File: src/rtl/spi_fsm_pkg.sv
// Shared definitions for the SPI memory transaction controller.
package spi_fsm_pkg;

  typedef enum logic [2:0] {
    IDLE         = 3'd0,
    GET_ADDR     = 3'd1,
    ADDR_LATCH   = 3'd2,
    READ_LOAD    = 3'd3,
    READ_SEND    = 3'd4,
    WRITE_RECV   = 3'd5,
    WRITE_COMMIT = 3'd6,
    DONE         = 3'd7
  } state_t;

  localparam logic RW_READ           = 1'b1;
  localparam int   DEFAULT_WIDTH     = 8;
  localparam int   DEFAULT_ADDR_BITS = 7;

endpackage

File: src/rtl/spi_fsm_bit_counter.sv
// Clearable enable-counter; termCount flags the strobe that completes a byte.
module bit_counter #(
  parameter int WIDTH = 8
) (
  input  logic clk,
  input  logic reset,
  input  logic clear,
  input  logic en,
  output logic termCount
);

  localparam int CW = $clog2(WIDTH + 1);
  localparam logic [CW-1:0] LAST = CW'(WIDTH - 1);

  logic [CW-1:0] count;

  // Count enabled strobes; clear has priority so entry into a counting state starts at zero.
  always_ff @(posedge clk) begin
    if (reset || clear) begin
      count <= '0;
    end else if (en) begin
      count <= count + 1'b1;
    end
  end

  assign termCount = en && (count == LAST);

endmodule

File: src/rtl/spi_fsm.sv
// SPI memory transaction controller: counts bits, decodes the command byte
// and sequences the address-latch, memory-write, parallel-load and MISO enables.
//
// state        | meaning
// IDLE         | chip not selected, waiting for cs_n low
// GET_ADDR     | shifting in the 7-bit address + R/W command byte
// ADDR_LATCH   | addr_we pulse, R/W bit decoded
// READ_LOAD    | sr_we pulse, memory read data loaded into shift register
// READ_SEND    | miso_buff on while the read byte is shifted out
// WRITE_RECV   | shifting in the write data byte
// WRITE_COMMIT | dm_we pulse, received byte written to memory
// DONE         | transaction complete, waiting for cs_n high
module spi_fsm
  import spi_fsm_pkg::*;
#(
  parameter int WIDTH     = DEFAULT_WIDTH,
  parameter int ADDR_BITS = DEFAULT_ADDR_BITS
) (
  input  logic             clk,
  input  logic             reset,
  input  logic             cs_n,
  input  logic             shift_strobe,
  input  logic [WIDTH-1:0] shift_reg_pout,
  output logic             addr_we,
  output logic             dm_we,
  output logic             sr_we,
  output logic             miso_buff
);

  localparam int RW_BIT = WIDTH - 1 - ADDR_BITS;

  state_t state;
  state_t nextState;
  logic   counting;
  logic   cntEn;
  logic   cntClear;
  logic   termCount;
  logic   rwBit;
  logic   unusedPout;

  // The address bits go to the address latch, not to this controller.
  assign unusedPout = ^shift_reg_pout[WIDTH-1:RW_BIT+1];
  assign rwBit      = shift_reg_pout[RW_BIT];

  assign counting = (state == GET_ADDR) || (state == READ_SEND) || (state == WRITE_RECV);
  assign cntEn    = shift_strobe && counting && !cs_n;
  // Holding the counter clear outside the counting states makes every entry start at zero.
  assign cntClear = cs_n || !counting;

  bit_counter #(.WIDTH(WIDTH)) uBitCounter (
    .clk      (clk),
    .reset    (reset),
    .clear    (cntClear),
    .en       (cntEn),
    .termCount(termCount)
  );

  // Next-state decode; a deasserted chip select aborts from any state.
  always_comb begin
    nextState = state;
    if (cs_n) begin
      nextState = IDLE;
    end else begin
      case (state)
        IDLE:         nextState = GET_ADDR;
        GET_ADDR:     if (termCount) nextState = ADDR_LATCH;
        ADDR_LATCH:   nextState = (rwBit == RW_READ) ? READ_LOAD : WRITE_RECV;
        READ_LOAD:    nextState = READ_SEND;
        READ_SEND:    if (termCount) nextState = DONE;
        WRITE_RECV:   if (termCount) nextState = WRITE_COMMIT;
        WRITE_COMMIT: nextState = DONE;
        DONE:         nextState = DONE;
        default:      nextState = IDLE;
      endcase
    end
  end

  // State register with Moore outputs decoded from the next state so they are registered.
  always_ff @(posedge clk) begin
    if (reset) begin
      state     <= IDLE;
      addr_we   <= 1'b0;
      dm_we     <= 1'b0;
      sr_we     <= 1'b0;
      miso_buff <= 1'b0;
    end else begin
      state     <= nextState;
      addr_we   <= (nextState == ADDR_LATCH);
      dm_we     <= (nextState == WRITE_COMMIT);
      sr_we     <= (nextState == READ_LOAD);
      miso_buff <= (nextState == READ_SEND);
    end
  end

endmodule

File: config.mk
export PLATFORM = ihp-sg13g2
export DESIGN_NAME = spi_fsm
export DESIGN_NICKNAME = d
export VERILOG_FILES = /design/src/rtl/spi_fsm_pkg.sv /design/src/rtl/spi_fsm_bit_counter.sv /design/src/rtl/spi_fsm.sv
export SDC_FILE = /design/constraint.sdc
export NUM_CORES = 1
export LEC_CHECK = 0
export ABC_AREA = 1
export BUFFER_PORTS_ARGS = -buffer_cell sg13g2_buf_2
export CAP_MARGIN = 20
export CORE_AREA = 20 20 83 86
export CTS_CLUSTER_DIAMETER = 50
export DETAILED_ROUTE_END_ITERATION = 12
export DIE_AREA = 0 0 103 106
export SYNTH_ARGS = -nofsm -noshare
export SYNTH_HDL_FRONTEND = slang
export SYNTH_SLANG_ARGS = --single-unit
File: constraint.sdc
create_clock -name clk -period 1 [get_ports clk]
set_input_delay 0.1 -clock clk [delete_from_list [all_inputs] [get_ports clk]]
set_output_delay 0.1 -clock clk [all_outputs]
set_load 0.02 [all_outputs]
# After elaboration in Yosys (flattened, before gate mapping)
# Index checks and enable logic that the tools add are counted.
# word_totals
ff_bits,11
output_inout_bits,4
wordCells,36
# op_classes
n_addsub,1
n_eq_ne,12
n_mux,6
n_reduce_logical,11
# op_table
cell,n
3-bit case mux with 7 select lines,1
"3-bit == test, second input constant",6
3-bit two-way mux,5
"3-bit by 2-bit == test with 1-bit output, second input constant",4
"4-bit by 1-bit adder with 4-bit output, second input constant",1
"4-bit by 3-bit == test with 1-bit output, second input constant",1
1-bit logical OR,4
"3-bit by 1-bit == test with 1-bit output, second input constant",1
1-bit logical AND,3
3-bit zero test,1
1-bit zero test,2
2-bit OR reduction,1

# Depth between registers and ports, before layout
# Gate-level depths: netlist of run 1.
# depth
depth_word,10
ltp_mapped,9

# Modules after synthesis
# From an unflattened synthesis of run 1, not the netlist that was laid out.
# hier_totals
cells_unflattened,71
hier_area_um2,1075.9
# modules_own_cells
mod,n_inst,cells_per_inst,area_each_um2,seq_area_each_um2
spi_fsm,1,49,734.8,342.9
bit_counter,1,22,341.1,196.0

# Worst setup path before layout of run 1
# OpenSTA, ideal clock, no wires.
# synth_path
path_type,reg2reg
startpoint,register state[1]
endpoint,register miso_buff
arrival_time_ns,0.733
required_ns,0.882
path_slack_ns,0.149
stages_incl_launch_ff,8
n_path_buf,0
synth_period_minus_slack_ns,0.851
path_cell_list,dfrbpq_1 > inv_8 > nand2_2 > nor3_2 > nand3_1 > nor2b_1 > nor2_2 > nor2_1
# synth_via
elab_chain_len,10
# synth_rtl
item,line_no,rtl
from (decl),spi_fsm.sv:32,state_t state;
from (signal assigned),spi_fsm.sv:87,state <= nextState;
3-bit by 1-bit == test with 1-bit output or 3-bit == test (tied branches),"spi_fsm.sv:45, spi_fsm.sv:64",
1-bit logical OR (2 in series),spi_fsm.sv:45,assign counting = (state == GET_ADDR) || (state == READ_SEND) || (state == WRITE_RECV);
1-bit logical AND (2 in series),spi_fsm.sv:46,assign cntEn = shift_strobe && counting && !cs_n;
1-bit logical AND,spi_fsm_bit_counter.sv:26,assign termCount = en && (count == LAST);
"3-bit two-way mux, on equally long branches","spi_fsm.sv:66, spi_fsm.sv:69, spi_fsm.sv:70",
3-bit case mux with 7 select lines (*),spi_fsm.sv:64,case (state)
3-bit two-way mux (*),spi_fsm.sv:61,if (cs_n) begin
3-bit == test (*),spi_fsm.sv:91,miso_buff <= (nextState == READ_SEND);
to (signal assigned),spi_fsm.sv:91,
to (decl),spi_fsm.sv:27,output logic miso_buff
# Mark *: on every way between the ends. The rest lies on a longest branch, timed or not.
# A chain may end at the register's enable or synchronous reset.

# Final worst setup path of run 1
# Same ends and word-level chain as after synthesis.

==> flow_metrics.env, run 1 <==
export IMPL_relSlewSlack=0.9390
export IMPL_synth_mux_area_frac=0
export IMPL_min_path_type="input port to flip-flop"
export IMPL_ctsHoldBuffers=0
export IMPL_dieHeight_um=106
export IMPL_grt_pass1_wl_um=2556
export IMPL_finalCritPeriodShare=0.9875
export IMPL_wl_metal2_um=949
export IMPL_ys_seq_elements=11
export IMPL_vdd_drop_max_mv=2.025
export IMPL_worst_slack_ns=0.01251
export IMPL_post_route_util=0.3438
export IMPL_drc_errors=0
export IMPL_cts_max_level=1
export IMPL_cts_root_buf="buf_2"
export IMPL_clock_skew_ns=0.004074
export IMPL_wl_metal4_um=65
export IMPL_yosysMostFrequentCell="dfrbpq_1"
export IMPL_postRouteAntennaNets=0
export IMPL_yosys_area_top_type="dfrbpq_1"
export IMPL_grt_pass1_vias=466
export IMPL_worstPathRequired_ns=1.05
export IMPL_rsz0062_at_grt="true"
export IMPL_grt_max_degree=7
export IMPL_synthSimpleGateAreaFrac=0.3129
export IMPL_drv_fanout=0
export IMPL_ioPinCount=16
export IMPL_core_mm2=0.003774
export IMPL_post_dp_hpwl_um=1221
export IMPL_grt_usage=0.02100
export IMPL_drive_above_1_share=0.2929
export IMPL_drt_first_pass_iters=4
export IMPL_synth_avg_cell_area_um2=15.28
export IMPL_power_uw=787.9
export IMPL_yosysTopAreaCellShare=0.5342
export IMPL_synthCells=66
export IMPL_crit_path_end_kind="flip-flop"
export IMPL_synth_xor_area_share=0.01439
export IMPL_n_tap_cell=0
export IMPL_rows=16
export IMPL_register_area_um2=546.1
export IMPL_grt_overflow_total=0
export IMPL_path_class="flip-flop to flip-flop"
export IMPL_clkTransAtPathRegs_ns=0.07
export IMPL_synthTopCellsByArea="dfrbpq_1 (53%), nor2_1 (7.2%), nand2_1 (5.8%)"
export IMPL_clkLatencyLatePin_ns=0.17
export IMPL_die_area_mm2=0.01092
export IMPL_wl_metal3_um=609
export IMPL_netlist_top_cells_count="dfrbpq_1 (11), nor2_1 (10), inv_1 (9), nand2_1 (8), nand3_1 (6)"
export IMPL_synth_seq_area_share=0.5342
export IMPL_fillCellCount=258
export IMPL_fmax_mhz=1013
export IMPL_synthFlopType="dfrbpq_1"
export IMPL_power_density_mw_per_mm2=607.4
export IMPL_drv_slew=0
export IMPL_clock_path_buffers=2
export IMPL_post_drt_wl_per_cell_um=16.40
export IMPL_start_kind="flip-flop"
export IMPL_place_congestion=0.4576
export IMPL_finalHoldViolations=0
export IMPL_antenna_cells=0
export IMPL_synth_comb_area_leader="simple AND/OR/NAND/NOR gates"
export IMPL_routed_wl_um=1624
export IMPL_cp_arrival_ns=1.04
export IMPL_post_place_ws_ns=0.02766
export IMPL_cts_tree="built"
export IMPL_finalNetCount=112
export IMPL_vias_per_cell=4.859
export IMPL_place_port_buffers=8
export IMPL_via_count=481
export IMPL_crit_fanout=5
export IMPL_ys_types=19
export IMPL_die_w_um=103
export IMPL_synthToLayoutAreaGrowth_pct=28.60
export IMPL_synth_compound_area_share=0.05755
export IMPL_antenna_found_initial=0
export IMPL_drtIter0Drc=30
export IMPL_leakage_nw=158.3
export IMPL_numCtsBuffers=3
export IMPL_drv_cap=0
export IMPL_synth_cell_area_mm2=0.001009
export IMPL_cts_num_sinks=11
export IMPL_status="complete, no violations"
export IMPL_period_needed_ns=0.9875
export IMPL_worstMarginPinSlew_ns=0.1529
export IMPL_finalSetupViolCount=0
export IMPL_initial_core_util=0.2673
export IMPL_ys_warn_count=1
export IMPL_multiInputGateArea_um2=410.1
## power breakdown
group          internal, mW  switching [mW]
registers             0.593         0.00113
clock network        0.0631          0.0959
logic                0.0124          0.0221
total                 0.669           0.119
## final timing paths
kind | cells past startpoint | startpoint | slack [ns] | endpoint
max reg2reg | 8 | state[1]$_SDFF_PP0_ | 0.01 | miso_buff$_SDFF_PP0_
min | 2 | reset | 0.07 | addr_we$_SDFF_PP0_
max | 8 | state[1]$_SDFF_PP0_ | 0.01 | miso_buff$_SDFF_PP0_
min reg2reg | 2 | uBitCounter.count[3]$_SDFFE_PP0P_ | 0.32 | uBitCounter.count[3]$_SDFFE_PP0P_
## cell families (layout without fill, tap and decap cells)
kind of cell | count (synthesis) | in the layout
XOR/XNOR | 1 | 1
flip-flops | 11 | 11
buffers and inverters | 11 | 34
AO/OA/AOI/OAI | 6 | 6
AND/OR/NAND/NOR | 36 | 36
other | 1 | 11
## layout make-up
type | instances | area share
Sequential cell | 11 | 0.4210
Multi-Input combinational cell | 43 | 0.3161
Timing Repair Buffer | 19 | 0.1175
Tie cell | 11 | 0.06154
Inverter | 11 | 0.05874
Clock buffer | 3 | 0.02098
Clock inverter | 1 | 0.004196
## flip-flops by register name (all words and copies together), names as in the netlist
| register | count |
|---|---|
| addr_we | 1 |
| miso_buff | 1 |
| state | 3 |
| uBitCounter.count | 4 |
| sr_we | 1 |
| dm_we | 1 |
## metrics by stage
step | setup TNS [ns] | hold slack, ns | cell area (um^2) | cells
2_1_floorplan | 0 | 0.1559 | 1081 | 76
3_3_place_gp | 0 | 0.2642 | 1168 | 86
3_5_place_dp | 0 | 0.2596 | 1168 | 86
4_1_cts | 0 | 0.07148 | 1217 | 92
5_1_grt | -0.1979 | 0.05597 | 1297 | 99
6_report | 0 | 0.07334 | 1297 | 99
## per-layer routing
layer,track usage,vias up,share of wire
Metal5,0,-,0
Metal4,0,0,0.040
Metal3,0.02732,15,0.38
Metal2,0.06207,196,0.58
Metal1,-,270,-
## critical path, cell delays in order (launching register included)
cell and delay (ns):
dfrbpq_2 0.23, inv_8 0.03, nand2_2 0.05, nor3_2 0.13, buf_1 0.13, nand2_2 0.06
nand2_2 0.04, nand4_1 0.13, nor2_1 0.07
## placed cells by master (no fill, tap or decap), drive strengths merged
cell / netlist / final
tiehi: 1 / 11
nor2b: 4 / 4
nor3: 4 / 4
xnor2: 1 / 1
a21o: 1 / 1
buf: 0 / 22
inv: 11 / 12
nand4: 1 / 1
nor2: 12 / 12
nand2: 9 / 9
a21oi: 3 / 3
dfrbpq: 11 / 11
nand3: 6 / 6
o21ai: 2 / 2
## repair_timing
item,in CTS,in global routing
setup endpoints to repair,1,7
setup buffers,2,7
pin swaps,2,6
resized for setup,1,9
Power figures use the tool's default switching activity.
==> inputs of run 2 (changes only) <==
- HOLD_SLACK_MARGIN: unset -> 0.08
==> run 2 against run 1 <==
Non-clock buffer count grew 1. Hold slack gained 0.053 ns. Combinational power grew 6.7%. Global-route usage is essentially flat. Critical path type unchanged. Largest power group unchanged.
==> flow_metrics.env, run 2 (synthesized netlist as in run 1, its figures left out) <==
export IMPL_vias_per_cell=4.830
export IMPL_post_dp_hpwl_um=1221
export IMPL_power_density_mw_per_mm2=601.6
export IMPL_cts_max_level=1
export IMPL_drt_first_pass_iters=4
export IMPL_status="complete, no violations"
export IMPL_path_class="flip-flop to flip-flop"
export IMPL_antenna_found_initial=0
export IMPL_via_count=483
export IMPL_place_port_buffers=8
export IMPL_largest_reg_flops=4
export IMPL_period_needed_ns=0.9872
export IMPL_rows=16
export IMPL_drv_fanout=0
export IMPL_drc_errors=0
export IMPL_drtIter0Drc=40
export IMPL_clock_skew_ns=0.004068
export IMPL_grt_overflow_total=0
export IMPL_finalHoldViolations=0
export IMPL_clock_path_buffers=2
export IMPL_min_path_type="input port to flip-flop"
export IMPL_initial_core_util=0.2673
export IMPL_antenna_cells=0
export IMPL_worst_slack_ns=0.01277
export IMPL_worstPathRequired_ns=1.05
export IMPL_drive_above_1_share=0.2900
export IMPL_grt_pass1_vias=465
export IMPL_grt_max_degree=7
export IMPL_cts_num_sinks=11
export IMPL_worstMarginPinSlew_ns=0.1529
export IMPL_start_kind="flip-flop"
export IMPL_setup_tns_ns=0
export IMPL_dieHeight_um=106
export IMPL_die_area_mm2=0.01092
export IMPL_die_w_um=103
export IMPL_top_register="uBitCounter.count"
export IMPL_fmax_mhz=1013
export IMPL_ioPinCount=16
export IMPL_crit_fanout=5
export IMPL_grt_usage=0.02090
export IMPL_power_uw=790.3
export IMPL_place_congestion=0.4576
export IMPL_leakage_nw=158.0
export IMPL_finalNetCount=113
export IMPL_rsz0062_at_grt="true"
export IMPL_cts_root_buf="buf_2"
export IMPL_clkLatencyLatePin_ns=0.17
export IMPL_numCtsBuffers=3
export IMPL_cts_tree="built"
export IMPL_drv_slew=0
export IMPL_vdd_drop_max_mv=2.206
export IMPL_clkTransAtPathRegs_ns=0.07
export IMPL_most_common_layout_cells="tiehi (11), buf_2 (11), buf_1 (11), inv_1 (9), nor2_1 (9)"
export IMPL_grt_pass1_wl_um=2548
export IMPL_crit_path_end_kind="flip-flop"
export IMPL_drv_cap=0
export IMPL_post_drt_wl_per_cell_um=16.27
export IMPL_finalCritPeriodShare=0.9872
export IMPL_core_mm2=0.003774
export IMPL_routed_wl_um=1627
export IMPL_n_tap_cell=0
export IMPL_cp_arrival_ns=1.03
export IMPL_relSlewSlack=0.9390
export IMPL_synthToLayoutAreaGrowth_pct=30.22
export IMPL_finalSetupViolCount=0
export IMPL_reg_top3="uBitCounter.count: 4 flops, state: 3 flops"
export IMPL_postRouteAntennaNets=0
export IMPL_post_place_ws_ns=0.02766
-- run 2: power breakdown --
| part | total, mW | switching, mW | internal, mW |
|---|---|---|---|
| Clock | 0.159 | 0.0959 | 0.0631 |
| Sequential | 0.594 | 0.00113 | 0.593 |
| Combinational | 0.0368 | 0.0223 | 0.0145 |
-- run 2: final cells by class --
class                           count  area, um^2
Multi-Input combinational cell     43       410.1
Clock inverter                      1       5.443
Clock buffer                        3       27.22
Timing Repair Buffer               20       168.7
Inverter                           11       76.20
Sequential cell                    11       546.1
Tie cell                           11       79.83
Fill cell                         256        2460
-- run 2: what timing repair did --
item                                   CTS  global route
setup buffers                            2             7
endpoints found under the hold margin    1             0
pin swaps                                2             6
resized for setup                        1             9
hold buffers                             1             0
setup endpoints to repair                1             7
-- run 2: stage by stage --
step / util / instance area, um^2 / instances / hold WS [ns]
floorplan: - / 1081 / 76 / 0.1559
global placement: 0.3096 / 1168 / 86 / 0.2642
detailed placement: 0.3096 / 1168 / 86 / 0.2596
CTS: 0.3269 / 1234 / 93 / 0.1174
global route: 0.3481 / 1314 / 100 / 0.1162
finish: 0.3481 / 1314 / 100 / 0.1265
-- run 2: worst paths after layout --
check / start / endpoint / slack [ns] / depth (start not counted)
setup / recovery: state[1]$_SDFF_PP0_ / miso_buff$_SDFF_PP0_ / 0.01 / 8
hold / removal: shift_strobe / uBitCounter.count[0]$_SDFFE_PP0P_ / 0.13 / 3
setup reg to reg: state[1]$_SDFF_PP0_ / miso_buff$_SDFF_PP0_ / 0.01 / 8
hold reg to reg: uBitCounter.count[3]$_SDFFE_PP0P_ / uBitCounter.count[3]$_SDFFE_PP0P_ / 0.32 / 2
-- run 2: critical path, stage by stage, from the launching register on --
cell and delay (ns):
dfrbpq_2 0.23, inv_8 0.03, nand2_2 0.05, nor3_2 0.13, buf_1 0.13, nand2_2 0.06
nand2_2 0.04, nand4_1 0.13, nor2_1 0.07
-- run 2: layer usage --
metal	vias to the layer above	track usage	wire, um	share of wire
Metal5	-	0	0	0
Metal4	0	0	65	0.040
Metal3	15	0.02732	609	0.37
Metal2	196	0.06161	952	0.59
Metal1	272	-	-	-
==> inputs of run 3 (changes only) <==
--- a/config.mk
+++ b/config.mk
@@ -14,4 +14,5 @@
 export DIE_AREA = 0 0 103 106
 export HOLD_SLACK_MARGIN = 0.08
+export RECOVER_POWER = 25
 export SYNTH_ARGS = -nofsm -noshare
 export SYNTH_HDL_FRONTEND = slang
==> constraint.sdc (replaced) <==
create_clock -name clk -period 1 [get_ports clk]
set_input_delay 0.1 -clock clk [delete_from_list [all_inputs] [get_ports clk]]
set_output_delay 0.1 -clock clk [all_outputs]
set_load 0.1 [all_outputs]
==> run 3 against run 2 <==
Clock skew about the same. Non-clock buffer count unchanged. Sequential power about the same. Via count unchanged. First-iteration DRC count down 2.5%. Final area down 0.28%. Sequential cell count unchanged. Global-route usage unchanged. Die area unchanged. Largest power group unchanged.
==> flow_metrics.env, run 3 (synthesized netlist as in run 1, its figures left out) <==
export IMPL_drv_fanout=0
export IMPL_clock_path_buffers=2
export IMPL_highest_layer="Metal4"
export IMPL_cts_tree="built"
export IMPL_place_congestion=0.4576
export IMPL_r2r_end="miso_buff$_SDFF_PP0_"
export IMPL_n_tap_cell=0
export IMPL_synthToLayoutAreaGrowth_pct=29.86
export IMPL_dieHeight_um=106
export IMPL_numCtsBuffers=3
export IMPL_clkLatencyLatePin_ns=0.17
export IMPL_clkTransAtPathRegs_ns=0.07
export IMPL_worstMarginPinSlew_ns=0.4172
export IMPL_drv_cap=0
export IMPL_grt_usage=0.02090
export IMPL_relSlewSlack=0.8336
export IMPL_wl_metal2_um=950
export IMPL_finalNetCount=113
export IMPL_fmax_mhz=1013
export IMPL_wl_metal3_um=609
export IMPL_grt_overflow_total=0
export IMPL_worstPathRequired_ns=1.05
export IMPL_path_class="flip-flop to flip-flop"
export IMPL_drv_slew=0
export IMPL_vdd_drop_max_mv=2.100
export IMPL_most_common_layout_cells="buf_1 (13), tiehi (11), inv_1 (9), nor2_1 (9), buf_2 (9)"
export IMPL_cts_root_buf="buf_2"
export IMPL_power_density_mw_per_mm2=603.3
export IMPL_finalHoldViolations=0
export IMPL_die_area_mm2=0.01092
export IMPL_placedInstanceArea_mm2=0.001168
export IMPL_final_cell_area_mm2=0.001310
export IMPL_layout_commonest_cell="buf_1"
export IMPL_post_dp_hpwl_um=1221
export IMPL_finalSetupViolCount=0
export IMPL_start_kind="flip-flop"
export IMPL_r2r_setup_slack_ns=0.01
export IMPL_setup_tns_ns=0
export IMPL_grt_pass1_vias=465
export IMPL_r2r_cells=8
export IMPL_post_route_util=0.3471
export IMPL_leakage_nw=157.8
export IMPL_clock_skew_ns=0.004034
export IMPL_cts_num_sinks=11
export IMPL_rr_startpoint="state[1]$_SDFF_PP0_"
export IMPL_largest_reg_flops=4
export IMPL_top_register="uBitCounter.count"
export IMPL_crit_end="miso_buff$_SDFF_PP0_"
export IMPL_power_uw=790.3
export IMPL_reg_top3="uBitCounter.count: 4 flops, state: 3 flops"
export IMPL_grt_max_degree=7
export IMPL_cts_max_level=1
export IMPL_routed_wl_um=1625
export IMPL_initial_core_util=0.2673
export IMPL_crit_path_end_kind="flip-flop"
export IMPL_core_mm2=0.003774
export IMPL_ioPinCount=16
export IMPL_rsz0062_at_grt="true"
export IMPL_wl_metal4_um=65
export IMPL_vias_per_cell=4.830
export IMPL_drc_errors=0
export IMPL_postRouteAntennaNets=0
export IMPL_drt_first_pass_iters=4
export IMPL_antenna_found_initial=0
export IMPL_rows=16
export IMPL_worstHoldStart="shift_strobe"
export IMPL_cp_arrival_ns=1.04
export IMPL_via_count=483
export IMPL_period_needed_ns=0.9872
export IMPL_min_path_type="input port to flip-flop"
export IMPL_post_drt_wl_per_cell_um=16.25
export IMPL_startpoint="state[1]$_SDFF_PP0_"
export IMPL_finalCritPeriodShare=0.9872
export IMPL_antenna_cells=0
export IMPL_place_port_buffers=8
export IMPL_grt_pass1_wl_um=2548
export IMPL_die_w_um=103
export IMPL_drive_above_1_share=0.2700
export IMPL_drtIter0Drc=39
export IMPL_crit_fanout=5
export IMPL_status="complete, no violations"
## run 3: changes by cell type in the layout (fill, tap and decap cells not counted)
cell,before,now
buf_2,11,9
buf_1,11,13
## run 3: metrics by stage
stage,instances,hold WS (ns),setup slack (ns)
after floorplan,76,0.1559,0.1491
after global placement,86,0.2642,0.04428
after detailed placement,86,0.2596,0.02766
after CTS,93,0.1174,0.008610
after global routing,100,0.1162,-0.06927
final,100,0.1265,0.01275
## run 3: worst min-delay path by stage
| stage | end | slack [ns] | cells after the start |
|---|---|---|---|
| 2_1_floorplan | addr_we$_SDFF_PP0_ | 0.16 | 1 |
| 3_3_place_gp | addr_we$_SDFF_PP0_ | 0.26 | 2 |
| 3_5_place_dp | addr_we$_SDFF_PP0_ | 0.26 | 2 |
| 4_1_cts | miso_buff$_SDFF_PP0_ | 0.12 | 3 |
| 5_1_grt | uBitCounter.count[0]$_SDFFE_PP0P_ | 0.12 | 3 |
| 6_report | uBitCounter.count[0]$_SDFFE_PP0P_ | 0.13 | 3 |
## run 3: metal layers
layer | track usage | up-vias
Metal5 | 0 | -
Metal4 | 0 | 0
Metal3 | 0.02732 | 15
Metal2 | 0.06161 | 196
Metal1 | - | 272
## run 3: report_power, final
group | switching, mW | internal, mW
Clock | 0.0960 | 0.0631
Combinational | 0.0223 | 0.0145
Sequential | 0.00113 | 0.593
Total | 0.119 | 0.671
## run 3: cell type report
class / instances / area (um^2)
Clock buffer: 3 / 27.22
Clock inverter: 1 / 5.443
Fill cell: 256 / 2464
Inverter: 11 / 76.20
Multi-Input combinational cell: 43 / 410.1
Sequential cell: 11 / 546.1
Tie cell: 11 / 79.83
Timing Repair Buffer: 20 / 165.1
## run 3: worst max-delay path, stage by stage (launching register included)
cell	delay (ns)
dfrbpq_2	0.23
inv_8	0.03
nand2_2	0.05
nor3_2	0.13
buf_1	0.13
nand2_2	0.06
nand2_2	0.04
nand4_1	0.13
nor2_1	0.07
## run 3: timing repair
item,4_1_cts,5_1_grt
hold buffers,1,0
setup buffers,2,7
endpoints found under the hold margin,1,0
endpoints found under the setup margin,1,7
pin swaps,2,6
gates resized for setup,1,9
cloned,0,0
